File: src/rtl/fifo_sync_param.sv
// Parametrised single-clock FIFO with occupancy count, almost-full/empty thresholds,
// sticky overflow/underflow flags, synchronous flush and selectable FWFT/registered read.
module fifo_sync_param #(
  parameter int unsigned DATA_WIDTH   = 8,
  parameter int unsigned ADDR_WIDTH   = 3,
  parameter int unsigned AFULL_LEVEL  = 6,
  parameter int unsigned AEMPTY_LEVEL = 2,
  parameter int unsigned FWFT         = 1
) (
  input  logic                  clk_i,
  input  logic                  rst_ni,
  input  logic                  clr_i,
  input  logic                  wr_i,
  input  logic [DATA_WIDTH-1:0] w_data_i,
  input  logic                  rd_i,
  output logic [DATA_WIDTH-1:0] r_data_o,
  output logic                  r_valid_o,
  output logic                  full_o,
  output logic                  empty_o,
  output logic                  almost_full_o,
  output logic                  almost_empty_o,
  output logic [ADDR_WIDTH:0]   count_o,
  output logic                  overflow_o,
  output logic                  underflow_o
);

  localparam int unsigned DEPTH = 2 ** ADDR_WIDTH;
  localparam int unsigned CW    = ADDR_WIDTH + 1;
  localparam logic [ADDR_WIDTH:0] DEPTH_C  = CW'(DEPTH);
  localparam logic [ADDR_WIDTH:0] AFULL_C  = CW'(AFULL_LEVEL);
  localparam logic [ADDR_WIDTH:0] AEMPTY_C = CW'(AEMPTY_LEVEL);

  if (AFULL_LEVEL > DEPTH) begin : g_chk_afull
    $fatal(1, "fifo_sync_param: AFULL_LEVEL exceeds DEPTH");
  end
  if (AEMPTY_LEVEL >= DEPTH) begin : g_chk_aempty
    $fatal(1, "fifo_sync_param: AEMPTY_LEVEL must be below DEPTH");
  end

  logic [DATA_WIDTH-1:0] mem [DEPTH];
  logic [ADDR_WIDTH-1:0] wr_ptr, rd_ptr;
  logic [ADDR_WIDTH:0]   count, count_nx;
  logic                  rd_acc, wr_acc;

  always_comb begin
    rd_acc   = rd_i & ~empty_o;
    wr_acc   = wr_i & (~full_o | rd_acc);
    count_nx = count;
    if (wr_acc && !rd_acc) begin
      count_nx = count + 1'b1;
    end else if (!wr_acc && rd_acc) begin
      count_nx = count - 1'b1;
    end
  end

  assign count_o = count;

  // Flags are registered from count_nx so they line up with count_o.
  always_ff @(posedge clk_i) begin
    if (!rst_ni || clr_i) begin
      wr_ptr         <= '0;
      rd_ptr         <= '0;
      count          <= '0;
      empty_o        <= 1'b1;
      full_o         <= 1'b0;
      almost_empty_o <= 1'b1;
      almost_full_o  <= 1'b0;
      overflow_o     <= 1'b0;
      underflow_o    <= 1'b0;
    end else begin
      if (wr_acc) wr_ptr <= wr_ptr + 1'b1;
      if (rd_acc) rd_ptr <= rd_ptr + 1'b1;
      count          <= count_nx;
      empty_o        <= (count_nx == '0);
      full_o         <= (count_nx == DEPTH_C);
      almost_empty_o <= (count_nx <= AEMPTY_C);
      almost_full_o  <= (count_nx >= AFULL_C);
      overflow_o     <= overflow_o | (wr_i & ~wr_acc);
      underflow_o    <= underflow_o | (rd_i & ~rd_acc);
    end
  end

  always_ff @(posedge clk_i) begin
    if (rst_ni && !clr_i && wr_acc) begin
      mem[wr_ptr] <= w_data_i;
    end
  end

  if (FWFT != 0) begin : g_fwft
    // Head word is shown directly; forced to zero while empty so reset reads as 0.
    always_comb begin
      r_data_o  = empty_o ? '0 : mem[rd_ptr];
      r_valid_o = ~empty_o;
    end
  end else begin : g_reg
    always_ff @(posedge clk_i) begin
      if (!rst_ni) begin
        r_data_o  <= '0;
        r_valid_o <= 1'b0;
      end else if (clr_i) begin
        r_valid_o <= 1'b0;
      end else begin
        r_valid_o <= rd_acc;
        if (rd_acc) r_data_o <= mem[rd_ptr];
      end
    end
  end

endmodule

File: config.mk
export PLATFORM = asap7
export DESIGN_NAME = fifo_sync_param
export DESIGN_NICKNAME = d
export VERILOG_FILES = /design/src/rtl/fifo_sync_param.sv
export SDC_FILE = /design/constraint.sdc
export NUM_CORES = 1
export LEC_CHECK = 0
export ABC_AREA = 0
export BUFFER_PORTS_ARGS = -buffer_cell BUFx2_ASAP7_75t_R
export CAP_MARGIN = 20
export CORE_UTILIZATION = 45
export CORNER = BC
export DETAILED_ROUTE_END_ITERATION = 6
export HOLD_SLACK_MARGIN = 6.0
export SLEW_MARGIN = 15
export SYNTH_ARGS = -nofsm -noshare
export SYNTH_HDL_FRONTEND = slang
export SYNTH_SLANG_ARGS = --single-unit
export TNS_END_PERCENT = 1
File: constraint.sdc
# times in ps, capacitances in fF
create_clock -name clk_i -period 554 [get_ports clk_i]
set_input_delay 83.1 -clock clk_i [delete_from_list [all_inputs] [get_ports clk_i]]
set_output_delay 83.1 -clock clk_i [all_outputs]
set_load 5 [all_outputs]
# After elaboration in Yosys (flattened, before gate mapping)
# Memories as Yosys holds them, arrays and structs flattened. A register that Yosys moved wholly into a read port is not among the register bits.
# Cells that the tools add are included.
# Widths: inputs -> output; s select.
# totals
reg_bits	16
ram_bits	64
input_bits	13
out_inout_bits	19
elab_cells	45
memories	1
# memory_table
name	words	width	read_ports	rd_clocked_by_memory_dff	wr	line_no	source
mem	8	8	1	1	1	40	logic [DATA_WIDTH-1:0] mem [DEPTH];
# op_classes
addsub	4
magnitude_cmp	2
n_eq_ne	1
mux	7
bitwise	11
n_reduce_logical	10
# op_table
operator	n
$mux 4	2
$mux 8	1
$add 3x1->3 const B	2
$mux 3	2
$add 4x1->4 const B	1
$and 1x1->1	4
$eq 4x4->1 const B	1
$ge 4x3->1 const B	1
$le 4x2->1 const B	1
$logic_and 1x1->1	4
$logic_not 1->1	4
$logic_not 4->1	1
$not 1->1	4
$sub 4x1->4 const B	1
$or 1x1->1	3
$mux 1	2
$logic_or 1x1->1	1

# Longest topological paths before layout
# Gate-level depths: netlist of the first run.
# depth
word_depth	9
mapped_depth	7
mapped_depth_nobuf	5

# Worst setup path before layout of the first run
# Ideal clock, no wire load.
# synth_timing
path_type	register -> output
from	register (tool-made name)
to	output r_data_o[0]
arrival_time_ps	164.7
required_time_ps	470.9
slack_ps	306.2
path_stages_with_launch	7
n_path_buf	2
path_cell_list	DFFHQNx1 > BUFx2 > BUFx2 > NAND2x1 > OA211x2 > OR3x1 > AND3x1
# synth_lines
element	line_no	source
end: declaration	16	output logic [DATA_WIDTH-1:0] r_data_o,

==> results of run 1 <==
[layout make-up]
type | count | area (um2) | share of cell area
clock buffers | 14 | 1.823 | 0.03023
inverters | 49 | 2.158 | 0.03579
well taps | 82 | 2.391 | 0.03966
clock inverters | 2 | 0.1458 | 0.002418
flip-flops and latches | 83 | 24.22 | 0.4017
repair buffers | 31 | 2.260 | 0.03748
multi-input cells | 283 | 27.29 | 0.4527
[sequential cells by signal (all words and copies together) (netlist names), named ones only]
name / cells
underflow_o: 1
empty_o: 1
overflow_o: 1
wr_ptr: 3
rd_ptr: 3
almost_empty_o: 1
mem: 64
count_o: 4
almost_full_o: 1
full_o: 1
[path summary, 6_finish.rpt]
path              cells past startpoint                  end  slack [ps]
setup / recovery                      4          r_data_o[0]         185
hold / removal                        2  mem[3][3]$_DFFE_PP_          46
setup reg to reg                      5  mem[3][6]$_DFFE_PP_         314
hold reg to reg                       2  mem[3][3]$_DFFE_PP_          46
[Yosys cell counts]
master / instances / area [um2]
AND2x2: 11 / 0.9623
AND2x6: 1 / 0.1750
AND3x1: 15 / 1.312
AND3x2: 1 / 0.1021
AND4x1: 5 / 0.5103
AND5x1: 2 / 0.2333
AND5x2: 1 / 0.2916
AO21x1: 57 / 4.986
AO21x2: 2 / 0.2041
AO221x1: 2 / 0.2916
AOI21x1: 2 / 0.2333
BUFx12f: 5 / 1.312
BUFx2: 12 / 0.8748
BUFx3: 5 / 0.4374
BUFx4f: 1 / 0.1166
BUFx6f: 6 / 0.8748
DFFHQNx1: 83 / 24.20
INVx1: 48 / 2.100
INVx2: 1 / 0.05832
NAND2x1: 44 / 3.849
NAND3x1: 1 / 0.1604
NOR2x1: 60 / 5.249
NOR3x1: 1 / 0.1604
OA211x2: 32 / 3.732
OA21x2: 14 / 1.429
OAI21x1: 2 / 0.2333
OR2x2: 2 / 0.1750
OR3x1: 19 / 1.662
OR4x1: 1 / 0.1021
OR5x1: 1 / 0.1166
XNOR2x2: 6 / 0.9623
XOR2x2: 1 / 0.1604
[power breakdown]
group | switching (mW) | leakage [nW] | internal, mW
Clock | 0.0783 | 1.59 | 0.0819
Sequential | 0.0138 | 11.5 | 0.249
Combinational | 0.0270 | 25.8 | 0.0365
Total | 0.119 | 38.9 | 0.367
[logic make-up (layout without fill, tap and decap cells)]
kind of cell / after synthesis / count (layout) / synth area share
DFF: 83 / 83 / 0.4226
AOI/OAI and AO/OA: 111 / 111 / 0.1940
and+or+nand+nor: 165 / 165 / 0.2630
xor gates and xnor gates: 7 / 7 / 0.01960
buffers and inverters: 78 / 96 / 0.1008
[worst min-delay path: stages, from the launching register on]
cell      delay, ps
DFFHQNx1         40
NAND2x1           7
OA21x2           11
[per-layer routing]
metal / wire length (um) / track usage
M7: 0 / 0
M2: 446 / 0.1647
M6: 0 / 0
M5: 25 / 0.02690
M4: 57 / 0.01924
M3: 474 / 0.1392
[per-stage QoR]
| step | utilization | std cells |
|---|---|---|
| floorplan | - | 444 |
| global placement | 0.4690 | 528 |
| detailed placement | 0.4690 | 528 |
| CTS | 0.4849 | 544 |
| global route | 0.4849 | 544 |
| finish | 0.4849 | 544 |
==> flow_metrics.env, run 1 <==
export IMPL_finalSetupViolCount=0
export IMPL_min_path_type="reg -> reg"
export IMPL_gr_usage_all_layers=0.07128
export IMPL_cts_made_buffers=9
export IMPL_max_cap_violations=0
export IMPL_syn_avg_cell_area_um2=0.1290
export IMPL_ios=32
export IMPL_die_area_um2=176.4
export IMPL_period_needed_ps=369.4
export IMPL_fin_area_um2=60.29
export IMPL_finalHoldViolCount=0
export IMPL_slew_viol_final=0
export IMPL_crit_path_top_delay_cell="DFFHQNx2"
export IMPL_ys_seq_area_frac=0.4226
export IMPL_outcome="finished clean"
export IMPL_grt_ovfl_total=0
export IMPL_yosysWarningCount=1
export IMPL_die_w_um=13.28
export IMPL_relSlewSlack=0.3730
export IMPL_ctsResizeCount=0
export IMPL_reg2reg_from="empty_o$_SDFF_PP1_"
export IMPL_fp_row_count=41
export IMPL_mostFrequentLayoutCells="82 x DFFHQNx1, 60 x NOR2x1, 57 x AO21x1, 48 x INVx1, 44 x NAND2x1"
export IMPL_ctsHoldBuffers=0
export IMPL_io_buffers=31
export IMPL_clk_latency_ps=48
export IMPL_yosysUniqueCellTypes=32
export IMPL_dpl_cell_area_um2=58.32
export IMPL_worstPathArrival_ps=286
export IMPL_worst_pin_slew_ps=200.6
export IMPL_cts_tree="built"
export IMPL_p_leak_nw=38.86
export IMPL_fmax_ghz=2.707
export IMPL_grt_pass1_vias=3342
export IMPL_drtAntennaViolNets=0
export IMPL_irDropWorstVdd_uv=5482
export IMPL_die_y_um=13.28
export IMPL_coreArea_um2=124.3
export IMPL_worstPathRequired_ps=471
export IMPL_vias=3619
export IMPL_cts_sinks=83
export IMPL_cp_top_family="flip-flops"
export IMPL_synth_fp_nets=457
export IMPL_syn_to_final_growth_pct=5.270
export IMPL_final_common_cell="DFFHQNx1"
export IMPL_dpl_hpwl_um=685
export IMPL_ys_ff_latch=83
export IMPL_powerDensity_nw_per_um2=8065
export IMPL_worstPathMaxFanout=64
export IMPL_place_gp_congestion=0.5276
export IMPL_drc=0
export IMPL_wl_per_cell_um=1.844
export IMPL_cts_root_buf="BUFx4"
export IMPL_fin_worst_skew_ps=3.264
export IMPL_finalSetupTns_ps=0
export IMPL_end_kind="primary output"
export IMPL_holdWs_ps=45.59
export IMPL_fill_cells=680
export IMPL_drt_iter0_markers=58
export IMPL_netlist_instances=444
export IMPL_drtPass1Iterations=3
export IMPL_worst_path_buf_inv=1
export IMPL_grt_setup_unrepaired="no"
export IMPL_finalCritPeriodShare=0.6668
export IMPL_crit_chain="OA211x2, OR3x1, AND3x1, BUFx2"
export IMPL_path_class="reg -> out"
export IMPL_wl_mm=1.003
export IMPL_start_util=0.4606
export IMPL_drive_gt1_frac=0.2597
export IMPL_grt_max_degree=65
export IMPL_diodes=0
export IMPL_cpPeakStageDelay_ps=117
export IMPL_grt_pass1_wl_mm=1.589
export IMPL_nets=470
export IMPL_dpl_worst_slack_ps=242.1
export IMPL_cts_setup_buffers=0
export IMPL_hold_path_startpoint="mem[3][3]$_DFFE_PP_"
export IMPL_fin_ws_ps=184.6
export IMPL_syn_area_um2=57.27
export IMPL_clk_path_buf_depth=2
export IMPL_cts_htree_levels=3
export IMPL_critPathLaunchType="register"
export IMPL_clk_pin_slew_ps=18
export IMPL_vias_per_cell=6.653
export IMPL_power_uw=486.2
(Power assumes the default switching activity.)
==> run 2: changes to the inputs <==
PLACE_DENSITY = 0.67   (was unset)
clock period = 321 ps   (was 554 ps; I/O delays follow)
==> flow_metrics.env, run 2 (synthesized netlist as in run 1, its figures left out) <==
export IMPL_clk_pin_slew_ps=19
export IMPL_slew_viol_final=0
export IMPL_irDropWorstVdd_uv=9487
export IMPL_crit_chain="BUFx6f, NAND2x1, OA211x2, OR3x1, AND3x1, BUFx2"
export IMPL_vias_per_cell=6.604
export IMPL_clk_path_buf_depth=2
export IMPL_place_gp_congestion=0.5238
export IMPL_finalSetupTns_ps=0
export IMPL_drive_gt1_frac=0.2661
export IMPL_dpl_hpwl_um=689.9
export IMPL_max_cap_violations=0
export IMPL_crit_path_top_delay_cell="DFFHQNx2"
export IMPL_finalSetupViolCount=0
export IMPL_pwr_share_clk=0.331
export IMPL_largest_register_ffs=64
export IMPL_path_class="reg -> out"
export IMPL_finalHoldViolCount=0
export IMPL_holdPathStages=2
export IMPL_drtAntennaViolNets=0
export IMPL_die_w_um=13.28
export IMPL_reg2reg_from="full_o$_SDFF_PP0_"
export IMPL_relSlewSlack=0.6260
export IMPL_grt_ovfl_total=0
export IMPL_die_area_um2=176.4
export IMPL_final_common_cell="DFFHQNx1"
export IMPL_grt_max_degree=25
export IMPL_holdWs_ps=20.64
export IMPL_grt_pass1_vias=3477
export IMPL_cts_root_buf="BUFx4"
export IMPL_nets=474
export IMPL_fp_row_count=41
export IMPL_rr_worst_depth=5
export IMPL_p_leak_nw=39.70
export IMPL_critPathLaunchType="register"
export IMPL_clk_latency_ps=48
export IMPL_cts_tree="built"
export IMPL_p_seq_frac=0.535
export IMPL_finalCritPeriodShare=0.9409
export IMPL_internal_power_uw=634.2
export IMPL_grt_setup_unrepaired="no"
export IMPL_fin_area_um2=60.75
export IMPL_dpl_cell_area_um2=58.79
export IMPL_cp_top_family="flip-flops"
export IMPL_reg2reg_to="mem[3][4]$_DFFE_PP_"
export IMPL_mostFrequentLayoutCells="82 x DFFHQNx1, 60 x NOR2x1, 57 x AO21x1, 48 x INVx1, 44 x NAND2x1"
export IMPL_period_needed_ps=302.0
export IMPL_grt_pass1_wl_mm=1.642
export IMPL_powerDensity_nw_per_um2=13860
export IMPL_r2r_setup_slack_ps=114
export IMPL_start_util=0.4606
export IMPL_ios=32
export IMPL_worst_pin_slew_ps=119.7
export IMPL_fmax_ghz=3.311
export IMPL_cpPeakStageDelay_ps=74
export IMPL_coreArea_um2=124.3
export IMPL_largest_register="mem"
export IMPL_outcome="finished clean"
export IMPL_p_switching_uw=207.9
export IMPL_io_buffers=31
export IMPL_swShare=0.2469
export IMPL_ctsHoldBuffers=0
export IMPL_end_kind="primary output"
export IMPL_fin_worst_skew_ps=2.994
export IMPL_min_path_type="in -> reg"
export IMPL_gr_usage_all_layers=0.07242
export IMPL_worst_path_buf_inv=2
export IMPL_worstPathRequired_ps=273
export IMPL_min_to="mem[1][0]$_DFFE_PP_"
export IMPL_drt_iter0_markers=98
export IMPL_worstPathArrival_ps=254
export IMPL_cts_setup_buffers=0
export IMPL_worstPathMaxFanout=24
export IMPL_cts_made_buffers=9
export IMPL_diodes=0
export IMPL_syn_to_final_growth_pct=6.085
export IMPL_die_y_um=13.28
export IMPL_cts_sinks=83
export IMPL_cts_htree_levels=3
export IMPL_wl_per_cell_um=1.852
export IMPL_wl_mm=1.015
export IMPL_power_frac_comb=0.134
export IMPL_vias=3619
export IMPL_drtPass1Iterations=4
export IMPL_fin_util=0.4886
export IMPL_ctsResizeCount=0
export IMPL_hold_path_startpoint="w_data_i[0]"
export IMPL_drc=0
-- run 2: cell count changes in the layout (fill, tap and decap cells not counted), sizes merged --
cell	delta
BUF	+4
-- run 2: worst max-delay path by stage --
stage                   from          end  slack (ps)  depth (start not counted)
global placement    register  r_data_o[7]          77                          6
global route        register  r_data_o[0]          11                          6
finish              register  r_data_o[2]          19                          6
CTS                 register  r_data_o[7]          21                          6
floorplan           register  r_data_o[0]         108                          6
detailed placement  register  r_data_o[7]          75                          6
-- run 2: cell type report --
class	instances	area [um2]
fill	643	63.58
multi-input combinational	283	27.29
sequential	83	24.22
timing repair buffer	35	2.726
tap	82	2.391
inverter	49	2.158
clock buffer	14	1.823
clock inverter	2	0.1458
-- run 2: per-layer routing --
| metal | vias up | track usage | wire (um) |
|---|---|---|---|
| M1 | 1499 | - | - |
| M2 | 1952 | 0.1655 | 443 |
| M3 | 138 | 0.1446 | 484 |
| M4 | 28 | 0.01880 | 57 |
| M5 | 2 | 0.02597 | 28 |
| M6 | 0 | 0 | 0 |
| M7 | - | 0 | 0 |
-- run 2: power by group through the flow --
stage | sequential, mW | combinational [mW] | clock, mW
2_1_floorplan | 0.464 | 0.0977 | 0
3_3_place_gp | 0.467 | 0.111 | 0
5_1_grt | 0.452 | 0.119 | 0.292
6_report | 0.451 | 0.113 | 0.278
3_5_place_dp | 0.467 | 0.113 | 0
4_1_cts | 0.451 | 0.113 | 0.280
-- run 2: per-stage QoR --
step / cells / total power [mW] / setup slack, ps
6_report: 548 / 0.8421 / 18.97
5_1_grt: 548 / 0.8630 / 11.23
4_1_cts: 548 / 0.8447 / 21.25
3_5_place_dp: 532 / 0.5792 / 74.97
3_3_place_gp: 532 / 0.5781 / 77.18
2_1_floorplan: 444 / 0.5619 / 108.1
==> run 3: changes to the inputs <==
PLACE_DENSITY = unset   (was 0.67)
clock period = 380 ps   (was 321 ps; I/O delays follow)
==> flow_metrics.env, run 3 (synthesized netlist as in run 1, its figures left out) <==
export IMPL_drtAntennaViolNets=0
export IMPL_fin_worst_skew_ps=2.603
export IMPL_wl_mm=1.002
export IMPL_worstPathRequired_ps=323
export IMPL_grt_pass1_wl_mm=1.617
export IMPL_slew_viol_final=0
export IMPL_finalSetupTns_ps=0
export IMPL_r2r_setup_slack_ps=135
export IMPL_hold_path_startpoint="w_data_i[5]"
export IMPL_fmax_ghz=3.112
export IMPL_vias=3576
export IMPL_io_buffers=31
export IMPL_drtPass1Iterations=3
export IMPL_outcome="finished clean"
export IMPL_reg2reg_from="empty_o$_SDFF_PP1_"
export IMPL_finalHoldViolCount=0
export IMPL_crit_path_top_delay_cell="DFFHQNx2"
export IMPL_cts_sinks=83
export IMPL_cts_root_buf="BUFx4"
export IMPL_drc=0
export IMPL_grt_setup_unrepaired="no"
export IMPL_period_needed_ps=321.3
export IMPL_cts_setup_buffers=0
export IMPL_clk_latency_ps=47
export IMPL_ctsHoldBuffers=0
export IMPL_dr_wl_m3_um=465
export IMPL_grt_max_degree=39
export IMPL_fp_row_count=41
export IMPL_die_w_um=13.28
export IMPL_rr_worst_depth=5
export IMPL_finalCritPeriodShare=0.8455
export IMPL_nets=472
export IMPL_ios=32
export IMPL_start_util=0.4606
export IMPL_dpl_hpwl_um=682.7
export IMPL_powerDensity_nw_per_um2=11840
export IMPL_reg2reg_to="mem[3][1]$_DFFE_PP_"
export IMPL_final_common_cell="DFFHQNx1"
export IMPL_place_gp_congestion=0.5165
export IMPL_relSlewSlack=0.6090
export IMPL_ctsResizeCount=0
export IMPL_cts_htree_levels=3
export IMPL_power_uw=717.3
export IMPL_gr_usage_all_layers=0.07253
export IMPL_syn_to_final_growth_pct=5.805
export IMPL_crit_chain="BUFx6f, NAND2x1, OA211x2, OR3x1, AND3x1, BUFx2"
export IMPL_clk_pin_slew_ps=19
export IMPL_diodes=0
export IMPL_cts_tree="built"
export IMPL_die_y_um=13.28
export IMPL_grt_ovfl_total=0
export IMPL_critPathLaunchType="register"
export IMPL_max_cap_violations=0
export IMPL_wl_per_cell_um=1.835
export IMPL_drt_iter0_markers=82
export IMPL_largest_register_ffs=64
export IMPL_irDropWorstVdd_uv=5472
export IMPL_drive_gt1_frac=0.2629
export IMPL_p_leak_nw=39.41
export IMPL_wl_m4_um=61
export IMPL_worstPathArrival_ps=264
export IMPL_clk_path_buf_depth=2
export IMPL_end_kind="primary output"
export IMPL_die_area_um2=176.4
export IMPL_holdPathStages=2
export IMPL_cpPeakStageDelay_ps=81
export IMPL_min_path_type="in -> reg"
export IMPL_finalSetupViolCount=0
export IMPL_worst_pin_slew_ps=125.1
export IMPL_coreArea_um2=124.3
export IMPL_worstPathMaxFanout=38
export IMPL_path_class="reg -> out"
export IMPL_min_to="mem[1][5]$_DFFE_PP_"
export IMPL_cts_made_buffers=9
export IMPL_mostFrequentLayoutCells="82 x DFFHQNx1, 60 x NOR2x1, 57 x AO21x1, 48 x INVx1, 44 x NAND2x1"
export IMPL_fill_cells=672
export IMPL_grt_pass1_vias=3354
export IMPL_drt_m2_wl_um=451
export IMPL_vias_per_cell=6.549
export IMPL_largest_register="mem"
[run 3: worst max-delay path, delay by kind of cell, from the launching register on]
kind                   cells  cell delay [ps]
DFF                        1               81
buffers and inverters      2               57
and+or+nand+nor            3               42
AOI/OAI and AO/OA          1               28
[run 3: report_power, final]
part | internal, mW | switching [mW]
Combinational | 0.0533 | 0.0401
Clock | 0.128 | 0.114
Sequential | 0.363 | 0.0195
Total | 0.544 | 0.174
[run 3: worst max path at each step]
| stage | start | endpoint | slack (ps) | depth (start not counted) |
|---|---|---|---|---|
| 6_report | register | r_data_o[3] | 59 | 6 |
| 3_5_place_dp | register | r_data_o[3] | 113 | 6 |
| 4_1_cts | register | r_data_o[3] | 57 | 6 |
| 2_1_floorplan | register | r_data_o[0] | 158 | 6 |
| 5_1_grt | register | r_data_o[3] | 48 | 6 |
| 3_3_place_gp | register | r_data_o[5] | 114 | 6 |
[run 3: metrics by stage]
stage / cell area (um2) / hold slack, ps / util / std cells / worst slack, ps
floorplan: 57.27 / 44.08 / - / 444 / 158.3
global placement: 58.55 / 45.23 / 0.4709 / 530 / 114.0
detailed placement: 58.55 / 45.43 / 0.4709 / 530 / 112.7
CTS: 60.59 / 28.91 / 0.4873 / 546 / 56.97
global route: 60.59 / 27.88 / 0.4873 / 546 / 47.67
finish: 60.59 / 29.97 / 0.4873 / 546 / 58.70
[run 3: layout make-up]
type	instances	area [um2]	share of cell area
multi-input cells	283	27.29	0.4504
inverters	49	2.158	0.03561
repair buffers	33	2.493	0.04115
well taps	82	2.391	0.03946
flip-flops and latches	83	24.22	0.3997
clock buffers	14	1.895	0.03128
clock inverters	2	0.1458	0.002406
[run 3: routing by layer]
layer	up-vias	track usage	share of wire
M7	-	0	0
M6	0	0	0
M5	0	0.02667	0.024
M4	18	0.01924	0.061
M3	114	0.1372	0.46
M2	1949	0.1738	0.45
M1	1495	-	-
